The PDK used here is ASAP7 with modified .lib files: the timing, capacitance and power values were changed, while the .lef, .gds and wire RC files are unchanged. All results below are for the modified .lib, and differ from what the original PDK gives.

<file path="src/rtl/pipeline_add_elastic.sv">
// pipeline_add_elastic
//   Elastic adder pipeline: operand1 + operand2 (WIDTH+1-bit add, carry kept) is
//   captured in stage 0 and carried through STAGES registers, each with its own
//   valid bit. Valid/ready handshake on both sides, backpressure with bubble
//   collapsing, synchronous flush, registered occupancy count.
//
//   Optional feature macro: PIPE_ADD_SUB_EN
//     defined   -> extra input `sub`; sub=1 computes operand1 - operand2 as
//                  operand1 + ~operand2 + 1 (carry_out=1 means no borrow)
//     undefined -> add-only, no `sub` port
//
// Ports
//   clk        in   clock, rising edge
//   rst        in   asynchronous active-high reset
//   flush      in   synchronous discard of all in-flight ops
//   in_valid   in   operand pair valid
//   in_ready   out  pipeline can accept this cycle (combinational from out_ready)
//   operand1   in   WIDTH  first operand
//   operand2   in   WIDTH  second operand
//   sub        in   subtract select (PIPE_ADD_SUB_EN only)
//   out_valid  out  result/carry_out valid
//   out_ready  in   consumer accepts result
//   result     out  WIDTH  sum mod 2^WIDTH
//   carry_out  out  carry out of bit WIDTH-1
//   occupancy  out  number of valid stages

module pipeline_add_elastic #(
   parameter int WIDTH  = 32,
   parameter int STAGES = 5
) (
   input  logic                        clk,
   input  logic                        rst,
   input  logic                        flush,
   input  logic                        in_valid,
   output logic                        in_ready,
   input  logic [WIDTH-1:0]            operand1,
   input  logic [WIDTH-1:0]            operand2,
`ifdef PIPE_ADD_SUB_EN
   input  logic                        sub,
`endif
   output logic                        out_valid,
   input  logic                        out_ready,
   output logic [WIDTH-1:0]            result,
   output logic                        carry_out,
   output logic [$clog2(STAGES+1)-1:0] occupancy
);

   localparam int LAST  = STAGES - 1;
   localparam int OCC_W = $clog2(STAGES + 1);

   logic [STAGES-1:0] v_q;
   logic [STAGES-1:0] v_d;
   logic [WIDTH:0]    data_q [STAGES];
   logic [WIDTH:0]    data_d [STAGES];
   logic [OCC_W-1:0]  occupancy_q;
   logic [OCC_W-1:0]  occupancy_d;

   logic [STAGES-1:0] adv;
   logic              accept;
   logic              pop;
   logic [WIDTH:0]    sum;

   // Advance chain, evaluated from the output back towards stage 0. A stage
   // advances when it holds data and the stage below it is empty or advancing
   // itself, which is what lets bubbles collapse under backpressure.
   always_comb begin : adv_chain
      logic room;
      logic go;
      adv  = '0;
      room = out_ready;
      for (int i = LAST; i >= 0; i--) begin
         go     = v_q[i] && room;
         adv[i] = go;
         room   = !v_q[i] || go;
      end
   end

   always_comb begin : add_stage
`ifdef PIPE_ADD_SUB_EN
      sum = {1'b0, operand1} + {1'b0, (sub ? ~operand2 : operand2)}
            + {{WIDTH{1'b0}}, sub};
`else
      sum = {1'b0, operand1} + {1'b0, operand2};
`endif
   end

   // in_ready is held low during reset even though the valid bits already read 0.
   assign in_ready = !rst && !flush && (!v_q[0] || adv[0]);
   assign accept   = in_valid && in_ready;
   assign pop      = v_q[LAST] && out_ready;

   always_comb begin : next_state
      v_d = v_q;
      for (int i = 0; i < STAGES; i++) begin
         data_d[i] = data_q[i];
      end

      if (accept) begin
         v_d[0]    = 1'b1;
         data_d[0] = sum;
      end else if (adv[0]) begin
         v_d[0] = 1'b0;
      end

      // Stage i loads exactly when stage i-1 advances.
      for (int i = 1; i < STAGES; i++) begin
         if (adv[i-1]) begin
            v_d[i]    = 1'b1;
            data_d[i] = data_q[i-1];
         end else if (adv[i]) begin
            v_d[i] = 1'b0;
         end
      end

      // Flush only drops the valid bits; stale data is never observed.
      if (flush) begin
         v_d = '0;
      end
   end

   always_comb begin : occ_next
      if (flush) begin
         occupancy_d = '0;
      end else begin
         occupancy_d = occupancy_q + OCC_W'(accept) - OCC_W'(pop);
      end
   end

   always_ff @(posedge clk or posedge rst) begin
      if (rst) begin
         v_q         <= '0;
         occupancy_q <= '0;
         for (int i = 0; i < STAGES; i++) begin
            data_q[i] <= '0;
         end
      end else begin
         v_q         <= v_d;
         occupancy_q <= occupancy_d;
         for (int i = 0; i < STAGES; i++) begin
            data_q[i] <= data_d[i];
         end
      end
   end

   assign out_valid = v_q[LAST];
   assign result    = data_q[LAST][WIDTH-1:0];
   assign carry_out = data_q[LAST][WIDTH];
   assign occupancy = occupancy_q;

endmodule

</file>
<file path="config.mk">
export PLATFORM = asap7
export DESIGN_NAME = pipeline_add_elastic
export DESIGN_NICKNAME = d
export VERILOG_FILES = /design/src/rtl/pipeline_add_elastic.sv
export SDC_FILE = /design/constraint.sdc
export NUM_CORES = 1
export LEC_CHECK = 0
export ABC_AREA = 1
export BUFFER_PORTS_ARGS = -buffer_cell BUFx2_ASAP7_75t_R
export CAP_MARGIN = 20
export CORE_MARGIN = 1.2
export CORE_UTILIZATION = 43
export CORNER = TC
export CTS_CLUSTER_SIZE = 40
export DETAILED_ROUTE_END_ITERATION = 6
export PLACE_DENSITY = 0.7
export REMOVE_ABC_BUFFERS = 1
export SLEW_MARGIN = 30
export SYNTH_ARGS = -nofsm -noshare
export SYNTH_HDL_FRONTEND = slang
export SYNTH_SLANG_ARGS = --single-unit
export TC_NLDM_LIB_FILES = /design/modified/asap7sc7p5t_AO_RVT_TT_nldm_211120.lib /design/modified/asap7sc7p5t_INVBUF_RVT_TT_nldm_220122.lib /design/modified/asap7sc7p5t_OA_RVT_TT_nldm_211120.lib /design/modified/asap7sc7p5t_SIMPLE_RVT_TT_nldm_211120.lib /design/modified/asap7sc7p5t_SEQ_RVT_TT_nldm_220123.lib
</file>
<file path="constraint.sdc">
# times in ps, capacitances in fF
create_clock -name clk -period 1860 [get_ports clk]
set_input_delay 279 -clock clk [delete_from_list [all_inputs] [get_ports clk]]
set_output_delay 279 -clock clk [all_outputs]
set_load 0.5 [all_outputs]
</file>
<file path="asap7_excerpts/config.mk">
# Excerpt of asap7/config.mk
# The design's config.mk overrides what is set with ?=.
export DONT_USE_CELLS          = *x1p*_ASAP7* *xp*_ASAP7*
export DONT_USE_CELLS          += SDF* ICG*
export IO_PLACER_H             ?= M4
export IO_PLACER_V             ?= M5
export MIN_ROUTING_LAYER       ?= M2
export MIN_CLK_ROUTING_LAYER   ?= M4
export MAX_ROUTING_LAYER       ?= M7
</file>
<file path="asap7_excerpts/tech.lef">
# Excerpt of asap7/lef/asap7_tech_1x_201209.lef
LAYER M2
  TYPE ROUTING ;
  DIRECTION HORIZONTAL ;
  WIDTH 0.018 ;
  PITCH 0.045 0.036 ;
END M2
LAYER M3
  TYPE ROUTING ;
  DIRECTION VERTICAL ;
  PITCH 0.036 ;
  WIDTH 0.018 ;
END M3
LAYER M4
  TYPE ROUTING ;
  DIRECTION HORIZONTAL ;
  PITCH 0.048 ;
  WIDTH 0.024 ;
END M4
LAYER M5
  TYPE ROUTING ;
  DIRECTION VERTICAL ;
  PITCH 0.048 ;
  WIDTH 0.024 ;
END M5
LAYER M6
  TYPE ROUTING ;
  DIRECTION HORIZONTAL ;
  PITCH 0.064 ;
  WIDTH 0.032 ;
END M6
LAYER M7
  TYPE ROUTING ;
  DIRECTION VERTICAL ;
  PITCH 0.064 ;
  WIDTH 0.032 ;
  TYPE ROUTING ;
  DIRECTION VERTICAL ;
END M7
# Excerpt of asap7/lef/asap7sc7p5t_28_R_1x_220121a.lef
SITE asap7sc7p5t
  CLASS CORE ;
  SIZE 0.054 BY 0.270 ;
END asap7sc7p5t
</file>
<file path="asap7_excerpts/setRC.tcl">
# Excerpt of asap7/setRC.tcl
# kohm/um and fF/um, for estimates until the routed wires are extracted.
set_layer_rc -layer M2 -resistance 4.62311E-02 -capacitance 1.84542E-01
set_layer_rc -layer M3 -resistance 3.63251E-02 -capacitance 1.53955E-01
set_layer_rc -layer M4 -resistance 2.03083E-02 -capacitance 1.89434E-01
set_layer_rc -layer M5 -resistance 1.93005E-02 -capacitance 1.71593E-01
set_layer_rc -layer M6 -resistance 1.18619E-02 -capacitance 1.76146E-01
set_layer_rc -layer M7 -resistance 1.25311E-02 -capacitance 1.47030E-01
set_wire_rc -signal -resistance 3.23151E-02 -capacitance 1.73323E-01
set_wire_rc -clock -resistance 5.13971E-02 -capacitance 1.44549E-01
</file>
<file path="asap7_excerpts/modified/cells.lib">
/* modified .lib (not the original values) */
/* Excerpt of the modified library that the flow read. Cells: for some kinds of gate, the type with
   the most instances after synthesis of the first run. It also covers part of the worst setup path
   after layout of the first run. Some of that path's arcs have their delay table, with only the
   index points near the path's slews and loads. The other tables are samples, cut to their first
   index points. All files have the units and conditions of the first. Everything else is left out.
   */
/* /design/modified/asap7sc7p5t_AO_RVT_TT_nldm_211120.lib (modified) */
library (asap7sc7p5t_AO_RVT_TT_nldm_211120) {
  delay_model : table_lookup;
  capacitive_load_unit (1,ff);
  leakage_power_unit : "1pW";
  time_unit : "1ps";
  voltage_unit : "1V";
  nom_voltage : 0.7;
  lu_table_template (delay_template_7x7_x1) {
    variable_1 : input_net_transition;
    variable_2 : total_output_net_capacitance;
  }
  power_lut_template (power_template_7x7_x1) {
    variable_1 : input_transition_time;
    variable_2 : total_output_net_capacitance;
  }
  cell (AO21x1_ASAP7_75t_R) {
    area : 0.08748;
    leakage_power () {
      value : 196.559;
    }
    pin (Y) {
      direction : output;
      function : "(A1 * A2) + (B)";
      timing () {
        related_pin : "A1";
        timing_sense : positive_unate;
        timing_type : combinational;
        cell_rise (delay_template_7x7_x1) {
          index_1 ("5, 10");
          index_2 ("0.72, 1.44");
          values ( \
            "20.6991, 24.7617", \
            "22.0744, 26.1352" \
          );
        }
      }
      internal_power () {
        related_pin : "B";
        when : "(!A1 * !A2)";
        rise_power (power_template_7x7_x1) {
          index_1 ("5, 10, 20");
          index_2 ("0.72, 1.44, 2.88");
          values ( \
            "0.0636754, 0.0662294, 0.0683204", \
            "0.0610546, 0.0634643, 0.0656321", \
            "0.0584867, 0.0605176, 0.0632533" \
          );
        }
      }
    }
    pin (A1) {
      direction : input;
      capacitance : 0.544905;
    }
    pin (A2) {
      direction : input;
      capacitance : 0.55862;
    }
    pin (B) {
      direction : input;
      capacitance : 0.559322;
    }
  }
}
/* /design/modified/asap7sc7p5t_INVBUF_RVT_TT_nldm_220122.lib (modified) */
library (asap7sc7p5t_INVBUF_RVT_TT_nldm_211120) {
  lu_table_template (delay_template_7x7_x1) {
    variable_1 : input_net_transition;
    variable_2 : total_output_net_capacitance;
  }
  cell (BUFx2_ASAP7_75t_R) {
    area : 0.0729;
    leakage_power () {
      value : 253.752;
    }
    pin (Y) {
      direction : output;
      function : "A";
      timing () {
        related_pin : "A";
        timing_sense : positive_unate;
        timing_type : combinational;
        cell_rise (delay_template_7x7_x1) {
          index_1 ("5, 10, 20, 40, 80");
          index_2 ("1.44, 2.88, 5.76, 11.52");
          values ( \
            "26.9084, 32.1767, 41.6702, 59.8451", \
            "29.733, 34.8906, 44.558, 62.6248", \
            "34.8661, 40.0586, 49.5101, 67.5726", \
            "43.3777, 48.7328, 58.283, 76.4227", \
            "54.9115, 60.4262, 70.0456, 88.2828" \
          );
        }
      }
    }
    pin (A) {
      direction : input;
      capacitance : 0.603735;
    }
  }
  cell (INVx1_ASAP7_75t_R) {
    area : 0.04374;
    leakage_power () {
      value : 77.7614;
    }
    pin (Y) {
      direction : output;
      function : "!A";
    }
    pin (A) {
      direction : input;
      capacitance : 0.613729;
    }
  }
  cell (INVx3_ASAP7_75t_R) {
    area : 0.0729;
    pin (Y) {
      direction : output;
      function : "!A";
      timing () {
        related_pin : "A";
        timing_sense : negative_unate;
        timing_type : combinational;
        cell_fall (delay_template_7x7_x1) {
          index_1 ("10, 20, 40");
          index_2 ("2.88, 5.76");
          values ( \
            "12.0177, 16.5364", \
            "15.8224, 21.5572", \
            "20.9118, 28.7857" \
          );
        }
      }
    }
    pin (A) {
      direction : input;
      capacitance : 1.74919;
    }
  }
}
/* /design/modified/asap7sc7p5t_OA_RVT_TT_nldm_211120.lib (modified) */
library (asap7sc7p5t_OA_RVT_TT_nldm_211120) {
  lu_table_template (delay_template_7x7_x1) {
    variable_1 : input_net_transition;
    variable_2 : total_output_net_capacitance;
  }
  cell (OA21x2_ASAP7_75t_R) {
    area : 0.10206;
    leakage_power () {
      value : 433.886;
    }
    pin (Y) {
      direction : output;
      function : "(A1 * B) + (A2 * B)";
      timing () {
        related_pin : "A1";
        timing_sense : positive_unate;
        timing_type : combinational;
        cell_rise (delay_template_7x7_x1) {
          index_1 ("5, 10, 20");
          index_2 ("1.44, 2.88, 5.76");
          values ( \
            "27.5557, 32.3736, 40.7359", \
            "29.5426, 34.3572, 42.7091", \
            "33.8672, 38.6087, 46.9753" \
          );
        }
      }
    }
    pin (A1) {
      direction : input;
      capacitance : 0.599059;
    }
    pin (A2) {
      direction : input;
      capacitance : 0.631682;
    }
    pin (B) {
      direction : input;
      capacitance : 0.618466;
    }
  }
}
/* /design/modified/asap7sc7p5t_SIMPLE_RVT_TT_nldm_211120.lib (modified) */
library (asap7sc7p5t_SIMPLE_RVT_TT_nldm_211120) {
  lu_table_template (delay_template_7x7_x1) {
    variable_1 : input_net_transition;
    variable_2 : total_output_net_capacitance;
  }
  power_lut_template (power_template_7x7_x1) {
    variable_1 : input_transition_time;
    variable_2 : total_output_net_capacitance;
  }
  cell (AND2x2_ASAP7_75t_R) {
    area : 0.08748;
    leakage_power () {
      value : 299.572;
    }
    pin (Y) {
      direction : output;
      function : "(A * B)";
    }
    pin (A) {
      direction : input;
      capacitance : 0.521992;
    }
    pin (B) {
      direction : input;
      capacitance : 0.568428;
    }
  }
  cell (AND2x4_ASAP7_75t_R) {
    area : 0.1458;
    pin (Y) {
      direction : output;
      function : "(A * B)";
      timing () {
        related_pin : "B";
        timing_sense : positive_unate;
        timing_type : combinational;
        cell_fall (delay_template_7x7_x1) {
          index_1 ("10, 20, 40, 80");
          index_2 ("2.88, 5.76");
          values ( \
            "30.9273, 35.6787", \
            "36.5572, 41.2984", \
            "46.3616, 51.201", \
            "60.0007, 65.2767" \
          );
        }
      }
    }
    pin (A) {
      direction : input;
      capacitance : 1.10465;
    }
    pin (B) {
      direction : input;
      capacitance : 1.06533;
    }
  }
  cell (FAx1_ASAP7_75t_R) {
    area : 0.20412;
    leakage_power () {
      value : 424.378;
    }
    pin (CON) {
      direction : output;
      function : "(!A * !B) + (!A * !CI) + (!B * !CI)";
      timing () {
        related_pin : "A";
        timing_sense : negative_unate;
        timing_type : combinational;
        cell_rise (delay_template_7x7_x1) {
          index_1 ("5, 10, 20");
          index_2 ("0.72, 1.44");
          values ( \
            "30.1154, 38.9496", \
            "32.6239, 41.5425", \
            "37.1126, 46.02" \
          );
        }
      }
    }
    pin (SN) {
      direction : output;
      function : "(A * B * !CI) + (A * !B * CI) + (!A * B * CI) + (!A * !B * !CI)";
    }
    pin (A) {
      direction : input;
      capacitance : 2.06446;
    }
    pin (B) {
      direction : input;
      capacitance : 2.25628;
    }
    pin (CI) {
      direction : input;
      capacitance : 1.68874;
    }
  }
  cell (NAND2x1_ASAP7_75t_R) {
    area : 0.08748;
    leakage_power () {
      value : 193.419;
    }
    pin (Y) {
      direction : output;
      function : "(!A) + (!B)";
    }
    pin (A) {
      direction : input;
      capacitance : 0.990183;
    }
    pin (B) {
      direction : input;
      capacitance : 0.990331;
    }
  }
  cell (NAND2x2_ASAP7_75t_R) {
    area : 0.1458;
    pin (Y) {
      direction : output;
      function : "(!A) + (!B)";
      timing () {
        related_pin : "B";
        timing_sense : negative_unate;
        timing_type : combinational;
        cell_rise (delay_template_7x7_x1) {
          index_1 ("10, 20, 40");
          index_2 ("2.88, 5.76");
          values ( \
            "15.481, 22.298", \
            "19.6264, 26.4496", \
            "26.2698, 34.8952" \
          );
        }
      }
    }
    pin (A) {
      direction : input;
      capacitance : 1.92205;
    }
    pin (B) {
      direction : input;
      capacitance : 2.03952;
    }
  }
  cell (NOR2x1_ASAP7_75t_R) {
    area : 0.08748;
    leakage_power () {
      value : 112.426;
    }
    pin (Y) {
      direction : output;
      function : "(!A * !B)";
      internal_power () {
        related_pin : "B";
        rise_power (power_template_7x7_x1) {
          index_1 ("5, 10, 20");
          index_2 ("0.72, 1.44, 2.88");
          values ( \
            "0.232643, 0.237202, 0.240478", \
            "0.225267, 0.232283, 0.234229", \
            "0.220203, 0.223941, 0.228094" \
          );
        }
      }
    }
    pin (A) {
      direction : input;
      capacitance : 1.2517;
    }
    pin (B) {
      direction : input;
      capacitance : 1.27147;
    }
  }
  cell (NOR2x2_ASAP7_75t_R) {
    area : 0.1458;
    pin (Y) {
      direction : output;
      function : "(!A * !B)";
      timing () {
        related_pin : "B";
        timing_sense : negative_unate;
        timing_type : combinational;
        cell_rise (delay_template_7x7_x1) {
          index_1 ("20, 40");
          index_2 ("2.88, 5.76, 11.52");
          values ( \
            "21.1332, 28.7598, 43.7678", \
            "27.0543, 36.8927, 52.3215" \
          );
        }
        cell_fall (delay_template_7x7_x1) {
          index_1 ("10, 20, 40, 80");
          index_2 ("1.44, 2.88, 5.76");
          values ( \
            "12.1098, 15.3511, 21.7805", \
            "15.581, 19.7274, 26.4219", \
            "20.3519, 26.0588, 34.7725", \
            "26.8702, 34.5105, 46.5746" \
          );
        }
      }
    }
    pin (A) {
      direction : input;
      capacitance : 2.41349;
    }
    pin (B) {
      direction : input;
      capacitance : 2.56354;
    }
  }
  cell (OR2x2_ASAP7_75t_R) {
    area : 0.08748;
    leakage_power () {
      value : 196.744;
    }
    pin (Y) {
      direction : output;
      function : "(A) + (B)";
      timing () {
        related_pin : "A";
        timing_sense : positive_unate;
        timing_type : combinational;
        cell_rise (delay_template_7x7_x1) {
          index_1 ("5, 10, 20");
          index_2 ("1.44, 2.88, 5.76");
          values ( \
            "24.2971, 28.7275, 36.653", \
            "26.6139, 31.0652, 38.9943", \
            "31.0359, 35.4298, 43.3556" \
          );
        }
      }
    }
    pin (A) {
      direction : input;
      capacitance : 0.582725;
    }
    pin (B) {
      direction : input;
      capacitance : 0.598879;
    }
  }
  cell (TIEHIx1_ASAP7_75t_R) {
    area : 0.04374;
    leakage_power () {
      value : 1.10481;
    }
    pin (H) {
      direction : output;
      function : "1";
    }
  }
  cell (XOR2x2_ASAP7_75t_R) {
    area : 0.16038;
    leakage_power () {
      value : 349.371;
    }
    pin (Y) {
      direction : output;
      function : "(A * !B) + (!A * B)";
      timing () {
        related_pin : "A";
        timing_sense : positive_unate;
        timing_type : combinational;
        when : "!B";
        cell_rise (delay_template_7x7_x1) {
          index_1 ("5, 10");
          index_2 ("1.44, 2.88, 5.76");
          values ( \
            "18.8138, 22.0046, 27.473", \
            "19.7991, 22.9876, 28.4559" \
          );
        }
      }
    }
    pin (A) {
      direction : input;
      capacitance : 0.893212;
    }
    pin (B) {
      direction : input;
      capacitance : 0.94287;
    }
  }
}
/* /design/modified/asap7sc7p5t_SEQ_RVT_TT_nldm_220123.lib (modified) */
library (asap7sc7p5t_SEQ_RVT_TT_nldm_220123) {
  lu_table_template (delay_template_7x7) {
    variable_1 : input_net_transition;
    variable_2 : total_output_net_capacitance;
  }
  power_lut_template (passive_power_template_7x1) {
    variable_1 : input_transition_time;
  }
  cell (DFFASRHQNx1_ASAP7_75t_R) {
    area : 0.37908;
    leakage_power () {
      value : 683.875;
    }
    pin (QN) {
      direction : output;
      function : "IQN";
      timing () {
        related_pin : "CLK";
        timing_sense : non_unate;
        timing_type : rising_edge;
        cell_rise (delay_template_7x7) {
          index_1 ("5, 10");
          index_2 ("0.72, 1.44, 2.88");
          values ( \
            "57.4403, 63.2493, 72.8018", \
            "59.372, 65.1791, 74.738" \
          );
        }
      }
    }
    pin (CLK) {
      direction : input;
      capacitance : 0.462899;
      internal_power () {
        when : "(!D * !RESETN * !SETN * !QN)";
        rise_power (passive_power_template_7x1) {
          index_1 ("5, 10");
          values ( \
            "0.19492, 0.192799" \
          );
        }
      }
    }
    pin (D) {
      direction : input;
      capacitance : 0.561679;
    }
    pin (RESETN) {
      direction : input;
      capacitance : 0.73979;
    }
    pin (SETN) {
      direction : input;
      capacitance : 1.07945;
    }
    ff (IQN,IQNN) {
      clear : "!SETN";
      clocked_on : "CLK";
      next_state : "!D";
      preset : "!RESETN";
    }
  }
}
</file>
The following results are with the modified .lib, not the original.
# Yosys cells after proc, flatten, opt, wreduce, memory -nomap -nowiden
# Index checks and enable logic that the tools add are counted.
# op_classes
n_addsub	3
multipliers	0
div_mod_pow	0
order_cmp	0
n_eq_ne	0
shifts	0
n_mux	12
bitwise	0
reduce_logical	25
# op_table
operator	count
adder 32 x 32 -> 33 bit	1
nonzero test 3 bit	5
2-to-1 mux 1 bit	10
logical AND 1 bit	8
logical NOT 1 bit	7
logical OR 1 bit	5
2-to-1 mux 5 bit	1
adder 3 x 1 -> 3 bit	1
2-to-1 mux 3 bit	1
subtractor 3 x 1 -> 3 bit	1
# word_totals
register_bits	173
latchBits	0
ramBits	0
mem_bits_ro	0
word_cells	51
mem_count	0

# Depth between registers and ports, before layout
# Gate-level depths: netlist of the first run.
# depth
ltp_word	15
mapped_depth	14
ltp_nobuf	14

# Worst setup path before layout of the first run
# No wires, ideal clock.
# synth_timing
path_kind	input to register
from	in rst
to	reg occupancy_q[2], in the netlist occupancy[2]
setup_time_ps	23.5
t_arrival_ps	1465.2
required_ps	1836.5
slack_ps	371.3
cell_stages	10
path_buffers	1
path_cell_list	INVx1 -> NAND2x1 -> NOR2x2 -> NAND2x2 -> BUFx3 -> NAND2x1 -> FAx1 -> XOR2x2 -> AOI21x1 -> OA21x2
# synth_between
elab_chain_cells	7
# synth_rtl
item	line	rtl
start, declared	32	input logic rst,
logical NOT 1 bit (no source line)	n/a	
logical AND 1 bit (2 in a row)	88	assign in_ready = !rst && !flush && (!v_q[0] || adv[0]);
net in_ready	35	output logic in_ready,
logical AND 1 bit	89	assign accept = in_valid && in_ready;
adder 3 x 1 -> 3 bit	125	occupancy_d = occupancy_q + OCC_W'(accept) - OCC_W'(pop);
subtractor 3 x 1 -> 3 bit	125	
2-to-1 mux 3 bit	122	if (flush) begin
net occupancy_d[2]	56	logic [OCC_W-1:0] occupancy_d;
end signal, assigned	138	occupancy_q <= occupancy_d;
end, declared	55	logic [OCC_W-1:0] occupancy_q;
# The timed path passes the listed nets, and every way through them passes these cells.
# A chain may end at the register's enable or synchronous reset.

# Final worst setup path of the first run
# layout_timing
from	in out_ready
to	out in_ready
# layout_between
elab_chain_cells	11
# layout_rtl
item	line	rtl
start, declared	42	input logic out_ready,
logical AND 1 bit	72	go = v_q[i] && room;
logical OR 1 bit	74	room = !v_q[i] || go;
logical AND 1 bit	72	
logical OR 1 bit	74	
logical AND 1 bit	72	
logical OR 1 bit	74	
logical AND 1 bit	72	
logical OR 1 bit	74	
logical AND 1 bit	72	
logical OR 1 bit	88	
logical AND 1 bit	88	
end, declared	35	
# Every way passes these cells.

# The excerpt's cells in the synthesized netlist of the first run
# synth_cell_usage
cell	count	total_area_um2
DFFASRHQNx1	173	65.581
INVx1	166	7.261
NOR2x1	154	13.472
AO21x1	144	12.597
NAND2x1	113	9.885
BUFx2	59	4.301
XOR2x2	58	9.302
OA21x2	40	4.082
AND2x2	15	1.312
NAND2x2	3	0.437
NOR2x2	3	0.437
FAx1	2	0.408
OR2x2	2	0.175
AND2x4	1	0.146
INVx3	1	0.073
TIEHIx1	1	0.044
types not in the excerpt (14)	127	15.528
total	1062	145.042

# Cell delays on the worst setup path of the routed design of the first run
# Extracted parasitics: loads include the wires, and delays are computed at the effective capacitance, not at the whole load.
# layout_path_start
path_kind	input to output
input_arrival_ps	279.0
# layout_path_arcs
cell	arc	edge_in_out	input_wire_delay_ps	input_transition_ps	fanout	output_load_fF	cell_delay_ps	t_out_ps
BUFx2	A->Y	rise->rise	0.0	0.2	2	3.23	30.6	309.6
NOR2x2	B->Y	rise->fall	0.2	28.9	4	3.85	24.9	334.8
AND2x4	B->Y	fall->fall	0.4	35.1	2	2.80	43.7	378.9
NAND2x2	B->Y	fall->rise	0.2	16.0	4	4.08	20.7	399.8
INVx3	A->Y	rise->fall	0.2	34.2	3	3.77	21.4	421.4
NAND2x2	B->Y	fall->rise	0.7	25.1	2	3.78	23.4	445.5
NOR2x2	B->Y	rise->fall	0.4	33.5	2	3.24	24.9	470.8
NOR2x2	B->Y	fall->rise	0.2	35.1	9	7.63	39.4	510.4
BUFx2	A->Y	rise->rise	0.4	60.1	1	0.66	46.2	557.0
# layout_capture
t_arrival_ps	557.1
required_ps	1581.0
slack_ps	1023.9

The following results are with the modified .lib, not the original.
==> flow_metrics.env, run 1 <==
export IMPL_drt_initial_drc_count=217
export IMPL_crit_top_cell="NOR2x2"
export IMPL_die_h_um=20.8
export IMPL_fill_cells=1777
export IMPL_synth_area_leader_cell="DFFASRHQNx1"
export IMPL_worstSkewPairLatency_ps=151
export IMPL_pre_cts_ws_ps=1026
export IMPL_slew_headroom_pct=36.7
export IMPL_pwr_share_seq_pct=39.2
export IMPL_fmax_mhz=1200
export IMPL_finalMaxSlewViolations=0
export IMPL_intPower_w=0.000190
export IMPL_vias_per_cell=5.93
export IMPL_antenna_left=0
export IMPL_wire_per_inst_um=1.53
export IMPL_dieArea_um2=431
export IMPL_cts_root_buffer="BUFx4"
export IMPL_place_area_um2=160
export IMPL_regToRegSetupSlack_ps=1282
export IMPL_worstSetupEndpointType="output pin"
export IMPL_path_cells="BUFx2, NOR2x2, AND2x4, NAND2x2, INVx3, NAND2x2, NOR2x2, NOR2x2, BUFx2"
export IMPL_tightest_slew_ps=202
export IMPL_syn_to_final_growth_pct=14.5
export IMPL_reg2reg_to="data_q[141]$_DFFE_PP0P_"
export IMPL_synth_top_area_share_pct=45.2
export IMPL_timing_final_crit_share_pct=45.0
export IMPL_ys_seq_elements=173
export IMPL_io_buffers=106
export IMPL_clkSlewWorstSetupHoldPaths_ps=28
export IMPL_cap_viol_max_count=0
export IMPL_min_path_type="reg2reg"
export IMPL_crit_path_max_fanout=9
export IMPL_synthTopCellsByArea="DFFASRHQNx1 (45%), NOR2x1 (9.3%), AO21x1 (8.7%)"
export IMPL_rows=67
export IMPL_diodes=0
export IMPL_vdd_ir_drop_max_v=0.000677
export IMPL_dp_cells=1416
export IMPL_syn_area_per_cell_um2=0.137
export IMPL_critPathArrivalTime_ps=557
export IMPL_hold_buffers=0
export IMPL_hold_violations=0
export IMPL_synth_ff_type="DFFASRHQNx1"
export IMPL_setup_viol=0
export IMPL_start_kind="input port"
export IMPL_grt_overflow=0
export IMPL_fin_ws_ps=1024
export IMPL_fin_total_pwr_w=0.000301
export IMPL_clockPowerShare_pct=30.3
export IMPL_core_area_um2=331
export IMPL_dr_pass1_iters=3
export IMPL_htree_levels=4
export IMPL_grt_setup_unrepaired="no"
export IMPL_cts_inserted_buffers=17
export IMPL_slowest_delay_ps=46
export IMPL_r2r_cells=11
export IMPL_routed_wl_mm=2.21
export IMPL_dp_hpwl_mm=1.76
export IMPL_path_buf_inv=3
export IMPL_vias=8600
export IMPL_cts_setup_buffers=0
export IMPL_outcome="finished clean"
export IMPL_track_usage_pct=6.49
export IMPL_hold_path_depth=1
export IMPL_grt_pass1_vias=8021
export IMPL_r2r_start="v_q[4]$_DFFE_PP0P_"
export IMPL_p_comb_share_pct=30.4
export IMPL_post_cts_resized=0
export IMPL_critPathKind="in2out"
export IMPL_critPathTopFamily="simple AND/OR/NAND/NOR gates"
export IMPL_p_leak_nw=204
export IMPL_dieWidth_um=20.8
export IMPL_finalWeightedCongestion=0.528
export IMPL_drive_gt1_share_pct=23.9
export IMPL_start_util_pct=43.8
export IMPL_min_to="data_q[97]$_DFFE_PP0P_"
export IMPL_clock_path_buffers=2
export IMPL_ys_types=30
export IMPL_hold_start="data_q[130]$_DFFE_PP0P_"
export IMPL_grt_max_degree=67
export IMPL_required_ps=1581
export IMPL_netlist_instances=1062
export IMPL_netlist_area_um2=145
export IMPL_io_pins=107
export IMPL_cts_tree="done"
export IMPL_finalInstanceArea_um2=166
export IMPL_powerDensity_nw_per_um2=1810
export IMPL_tns_ps=0
export IMPL_cts_num_sinks=173
export IMPL_grt_pass1_wl_mm=3.74
export IMPL_min_period_ps=836
export IMPL_fin_cells=1450
export IMPL_switching_share_pct=36.7
export IMPL_power_switching_w=0.000110
export IMPL_seq_area_frac_synth_pct=45.2
export IMPL_ys_async_sr_fraction_pct=100
export IMPL_drc_errors=0
export IMPL_nets=1374
export IMPL_yosys_warnings=1
export IMPL_slowest_stage="BUFx2"
export IMPL_skew_ps=9.74
==> synthesized netlist by cell type (2+ instances only) <==
master,n
DFFASRHQNx1,173
INVx1,166
NOR2x1,154
AO21x1,144
NAND2x1,113
BUFx2,59
XOR2x2,58
OA21x2,40
OAI21x1,39
AOI21x1,35
AO21x2,19
XNOR2x2,17
AND2x2,15
NAND3x1,4
BUFx3,3
BUFx6f,3
NAND2x2,3
NOR2x2,3
FAx1,2
OR2x2,2
==> registers in the layout, summed over array words and instances, names as in the netlist <==
name,count
data_q,132
occupancy,3
result,32
v_q,5
carry_out,1
==> per-stage QoR <==
stage	util, %	hold WS (ps)
2_1_floorplan	-	67.2
3_3_place_gp	48.2	68.8
3_5_place_dp	48.3	68.8
4_1_cts	49.9	62.6
5_1_grt	50.2	64.5
6_report	50.2	62.2
==> area by class of cell <==
cell class | instances | area (um2) | share of cell area, %
Tap cell | 134 | 3.91 | 2.35
Clock inverter | 11 | 1.21 | 0.729
Multi-Input combinational cell | 652 | 66.6 | 40.1
Sequential cell | 173 | 65.6 | 39.5
Timing Repair Buffer | 117 | 9.71 | 5.85
Inverter | 169 | 7.52 | 4.53
Tie cell | 173 | 7.57 | 4.56
Clock buffer | 21 | 3.99 | 2.41
==> worst max path at each step <==
stage               from  endpoint  slack, ps  cells after the start
3_5_place_dp   out_ready  in_ready       1026                      9
5_1_grt              rst  in_ready       1002                      5
6_report       out_ready  in_ready       1024                      9
4_1_cts        out_ready  in_ready       1023                      9
2_1_floorplan        rst  in_ready        373                      3
3_3_place_gp   out_ready  in_ready       1030                      9
==> metal layers <==
layer | vias to the layer above | wire length, um | global-route usage [%]
M1 | 3551 | - | -
M2 | 4683 | 949 | 15.7
M3 | 297 | 1050 | 12.4
M4 | 69 | 150 | 2.03
M5 | 0 | 60 | 1.79
M6 | 0 | 0 | 0
M7 | - | 0 | 0
==> layout by cell type (no fill, tap or decap), types with 2 or more instances in the layout <==
master,n
INVx4,6
AO21x1,142
OAI21x1,39
NAND3x1,4
FAx1,2
BUFx24,2
BUFx8,2
BUFx3,6
XNOR2x2,17
OA21x2,40
NAND2x2,3
AOI21x1,35
NOR2x2,3
NOR2x1,154
INVx3,4
OR2x2,2
NAND2x1,113
INVx1,165
XOR2x2,58
INVx5,2
TIEHIx1,173
DFFASRHQNx1,173
AND2x2,15
AO21x2,21
BUFx10,18
BUFx2,107
==> power by group through the flow <==
stage | clock [W] | combinational [W] | sequential [W]
finish | 0.0000912 | 0.0000916 | 0.000118
global route | 0.0000959 | 0.0000983 | 0.000120
CTS | 0.0000926 | 0.0000925 | 0.000118
detailed placement | 0 | 0.0000921 | 0.000120
global placement | 0 | 0.0000911 | 0.000120
floorplan | 0 | 0.0000738 | 0.000119
==> cell families (layout without fill, tap and decap cells) <==
family | after synthesis | in the layout | share of synthesized area [%]
buf+inv | 236 | 318 | 8.87
xor+xnor | 75 | 75 | 8.29
simple gates | 296 | 296 | 18.3
compound gates | 278 | 278 | 18.9
flops | 173 | 173 | 45.2
fa+ha+maj | 3 | 3 | 0.372
other cells | 1 | 173 | 0.0302
==> worst reg2reg max path, stage by stage, from the launching register on <==
cell,delay (ps)
DFFASRHQNx1,83
NOR2x2,34
AND2x4,44
NAND2x2,21
INVx3,22
NAND2x2,24
NOR2x2,25
NOR2x2,40
NAND2x2,58
INVx4,113
NOR2x1,64
AO21x2,41
(Power assumes the default switching activity.)
==> inputs of run 2 (changes only) <==
--- a/config.mk
+++ b/config.mk
@@ -13,7 +13,7 @@
 export CORNER = TC
 export CTS_CLUSTER_SIZE = 40
 export DETAILED_ROUTE_END_ITERATION = 6
-export PLACE_DENSITY = 0.7
+export PLACE_DENSITY = 0.72
 export REMOVE_ABC_BUFFERS = 1
 export SLEW_MARGIN = 30
 export SYNTH_ARGS = -nofsm -noshare
==> constraint.sdc (replaced) <==
# times in ps, capacitances in fF
create_clock -name clk -period 736 [get_ports clk]
set_input_delay 110.4 -clock clk [delete_from_list [all_inputs] [get_ports clk]]
set_output_delay 110.4 -clock clk [all_outputs]
set_load 0.5 [all_outputs]
The following results are with the modified .lib, not the original.
==> flow_metrics.env, run 2 (synthesis gave the netlist of run 1 again) <==
export IMPL_outcome="finished clean"
export IMPL_cts_inserted_buffers=17
export IMPL_clkSlewWorstSetupHoldPaths_ps=30
export IMPL_utilization_pct=49.9
export IMPL_htree_levels=4
export IMPL_io_pins=107
export IMPL_grt_use_m2_pct=15.8
export IMPL_most_common_layout_cells="DFFASRHQNx1 (173), TIEHIx1 (173), INVx1 (165)"
export IMPL_cts_root_buffer="BUFx4"
export IMPL_largest_reg_flops=132
export IMPL_drc_errors=0
export IMPL_crit_path_max_fanout=9
export IMPL_cap_viol_max_count=0
export IMPL_vdd_ir_drop_max_v=0.00161
export IMPL_p_leak_nw=200
export IMPL_setup_viol=0
export IMPL_intPower_w=0.000479
export IMPL_cts_tree="done"
export IMPL_timing_final_crit_share_pct=80.9
export IMPL_pre_cts_ws_ps=102
export IMPL_grt_pass1_vias=8140
export IMPL_path_buf_inv=2
export IMPL_switching_share_pct=36.7
export IMPL_clock_path_buffers=2
export IMPL_fin_cells=1451
export IMPL_worstSkewPairLatency_ps=151
export IMPL_grt_overflow=0
export IMPL_die_h_um=20.8
export IMPL_multi_input_area_um2=66.6
export IMPL_powerDensity_nw_per_um2=4590
export IMPL_core_area_um2=331
export IMPL_worstSetupEndpointType="output pin"
export IMPL_dp_cells=1417
export IMPL_min_period_ps=596
export IMPL_finalWeightedCongestion=0.532
export IMPL_pwr_share_seq_pct=39.3
export IMPL_cts_setup_buffers=0
export IMPL_critPathArrivalTime_ps=485
export IMPL_track_usage_pct=6.59
export IMPL_dr_pass1_iters=4
export IMPL_drive_gt1_share_pct=23.9
export IMPL_vias_per_cell=5.96
export IMPL_m4_usage_pct=1.80
export IMPL_crit_top_cell="NOR2x2"
export IMPL_grt_setup_unrepaired="no"
export IMPL_drt_initial_drc_count=307
export IMPL_vias=8643
export IMPL_syn_to_final_growth_pct=13.9
export IMPL_hold_buffers=2
export IMPL_hold_ws_ps=16.1
export IMPL_fill_cells=1764
export IMPL_slew_headroom_pct=37.4
export IMPL_grt_pass1_wl_mm=3.78
export IMPL_hold_violations=0
export IMPL_critPathKind="reg2out"
export IMPL_post_cts_resized=0
export IMPL_p_comb_share_pct=30.5
export IMPL_min_path_type="in2reg"
export IMPL_start_util_pct=43.8
export IMPL_dieArea_um2=431
export IMPL_start_kind="flip-flop"
export IMPL_cts_num_sinks=173
export IMPL_grt_max_degree=76
export IMPL_tns_ps=0
export IMPL_routed_wl_mm=2.24
export IMPL_tightest_slew_ps=200
export IMPL_required_ps=626
export IMPL_slowest_delay_ps=83
export IMPL_nets=1375
export IMPL_diodes=0
export IMPL_wire_per_inst_um=1.54
export IMPL_rows=67
export IMPL_io_buffers=106
export IMPL_clockPowerShare_pct=30.2
export IMPL_regArea_um2=65.6
export IMPL_dieWidth_um=20.8
export IMPL_use_m3_pct=13.0
export IMPL_slowest_stage="DFFASRHQNx1"
export IMPL_power_switching_w=0.000278
export IMPL_path_cells="NOR2x2, AND2x4, NAND2x2, INVx3, NAND2x2, NOR2x2, NOR2x2, BUFx2"
export IMPL_dp_hpwl_mm=1.79
export IMPL_fmax_mhz=1680
export IMPL_skew_ps=10.0
export IMPL_finalMaxSlewViolations=0
export IMPL_grt_busiest_layer="M2"
export IMPL_critPathTopFamily="simple AND/OR/NAND/NOR gates"
export IMPL_fin_ws_ps=140
export IMPL_antenna_left=0
export IMPL_largest_register="data_q"
run 2: cell types whose count changed in the layout (fill, tap and decap cells not counted), sizes merged:
cell | before | now
BUF | 138 | 139
INV | 179 | 180
CKINVDC | 1 | 0
run 2: stage by stage:
stage | instance area (um2) | power (W)
4_1_cts | 165 | 0.000764
3_3_place_gp | 160 | 0.000533
5_1_grt | 165 | 0.000792
3_5_place_dp | 160 | 0.000537
6_report | 165 | 0.000758
2_1_floorplan | 147 | 0.000487
run 2: power by group through the flow:
stage | Combinational [W] | Clock, W | Sequential, W
6_report | 0.000231 | 0.000229 | 0.000297
5_1_grt | 0.000249 | 0.000241 | 0.000302
4_1_cts | 0.000234 | 0.000231 | 0.000298
3_5_place_dp | 0.000233 | 0 | 0.000304
3_3_place_gp | 0.000231 | 0 | 0.000303
2_1_floorplan | 0.000186 | 0 | 0.000300
run 2: area by class of cell:
type	instances	area share [%]
Multi-Input combinational cell	652	40.3
Clock buffer	21	2.40
Tap cell	134	2.36
Timing Repair Buffer	118	5.51
Tie cell	173	4.58
Sequential cell	173	39.7
Inverter	169	4.55
Clock inverter	11	0.626
run 2: worst paths after layout:
check                                         from                 endpoint  slack, ps  depth (start not counted)
min in group asynchronous                      rst    result[1]$_DFFE_PP0P_         24                          3
min                                   operand1[31]  data_q[163]$_DFFE_PP0P_         16                          4
max in group asynchronous                      rst  data_q[146]$_DFFE_PP0P_        384                          5
max                             v_q[4]$_DFFE_PP0P_                 in_ready        140                          8
max reg2reg                     v_q[4]$_DFFE_PP0P_  data_q[139]$_DFFE_PP0P_        141                         12
min reg2reg                data_q[129]$_DFFE_PP0P_   data_q[96]$_DFFE_PP0P_         69                          1
run 2: worst min-delay path: stages:
cell and delay [ps]:
BUFx2 25, XOR2x2 21, XNOR2x2 19, OAI21x1 10
run 2: layer usage:
layer / routed length [um] / share of wire [%]
M5: 54 / 2.4
M6: 0 / 0
M4: 148 / 6.6
M7: 0 / 0
M3: 1090 / 49
M2: 944 / 42
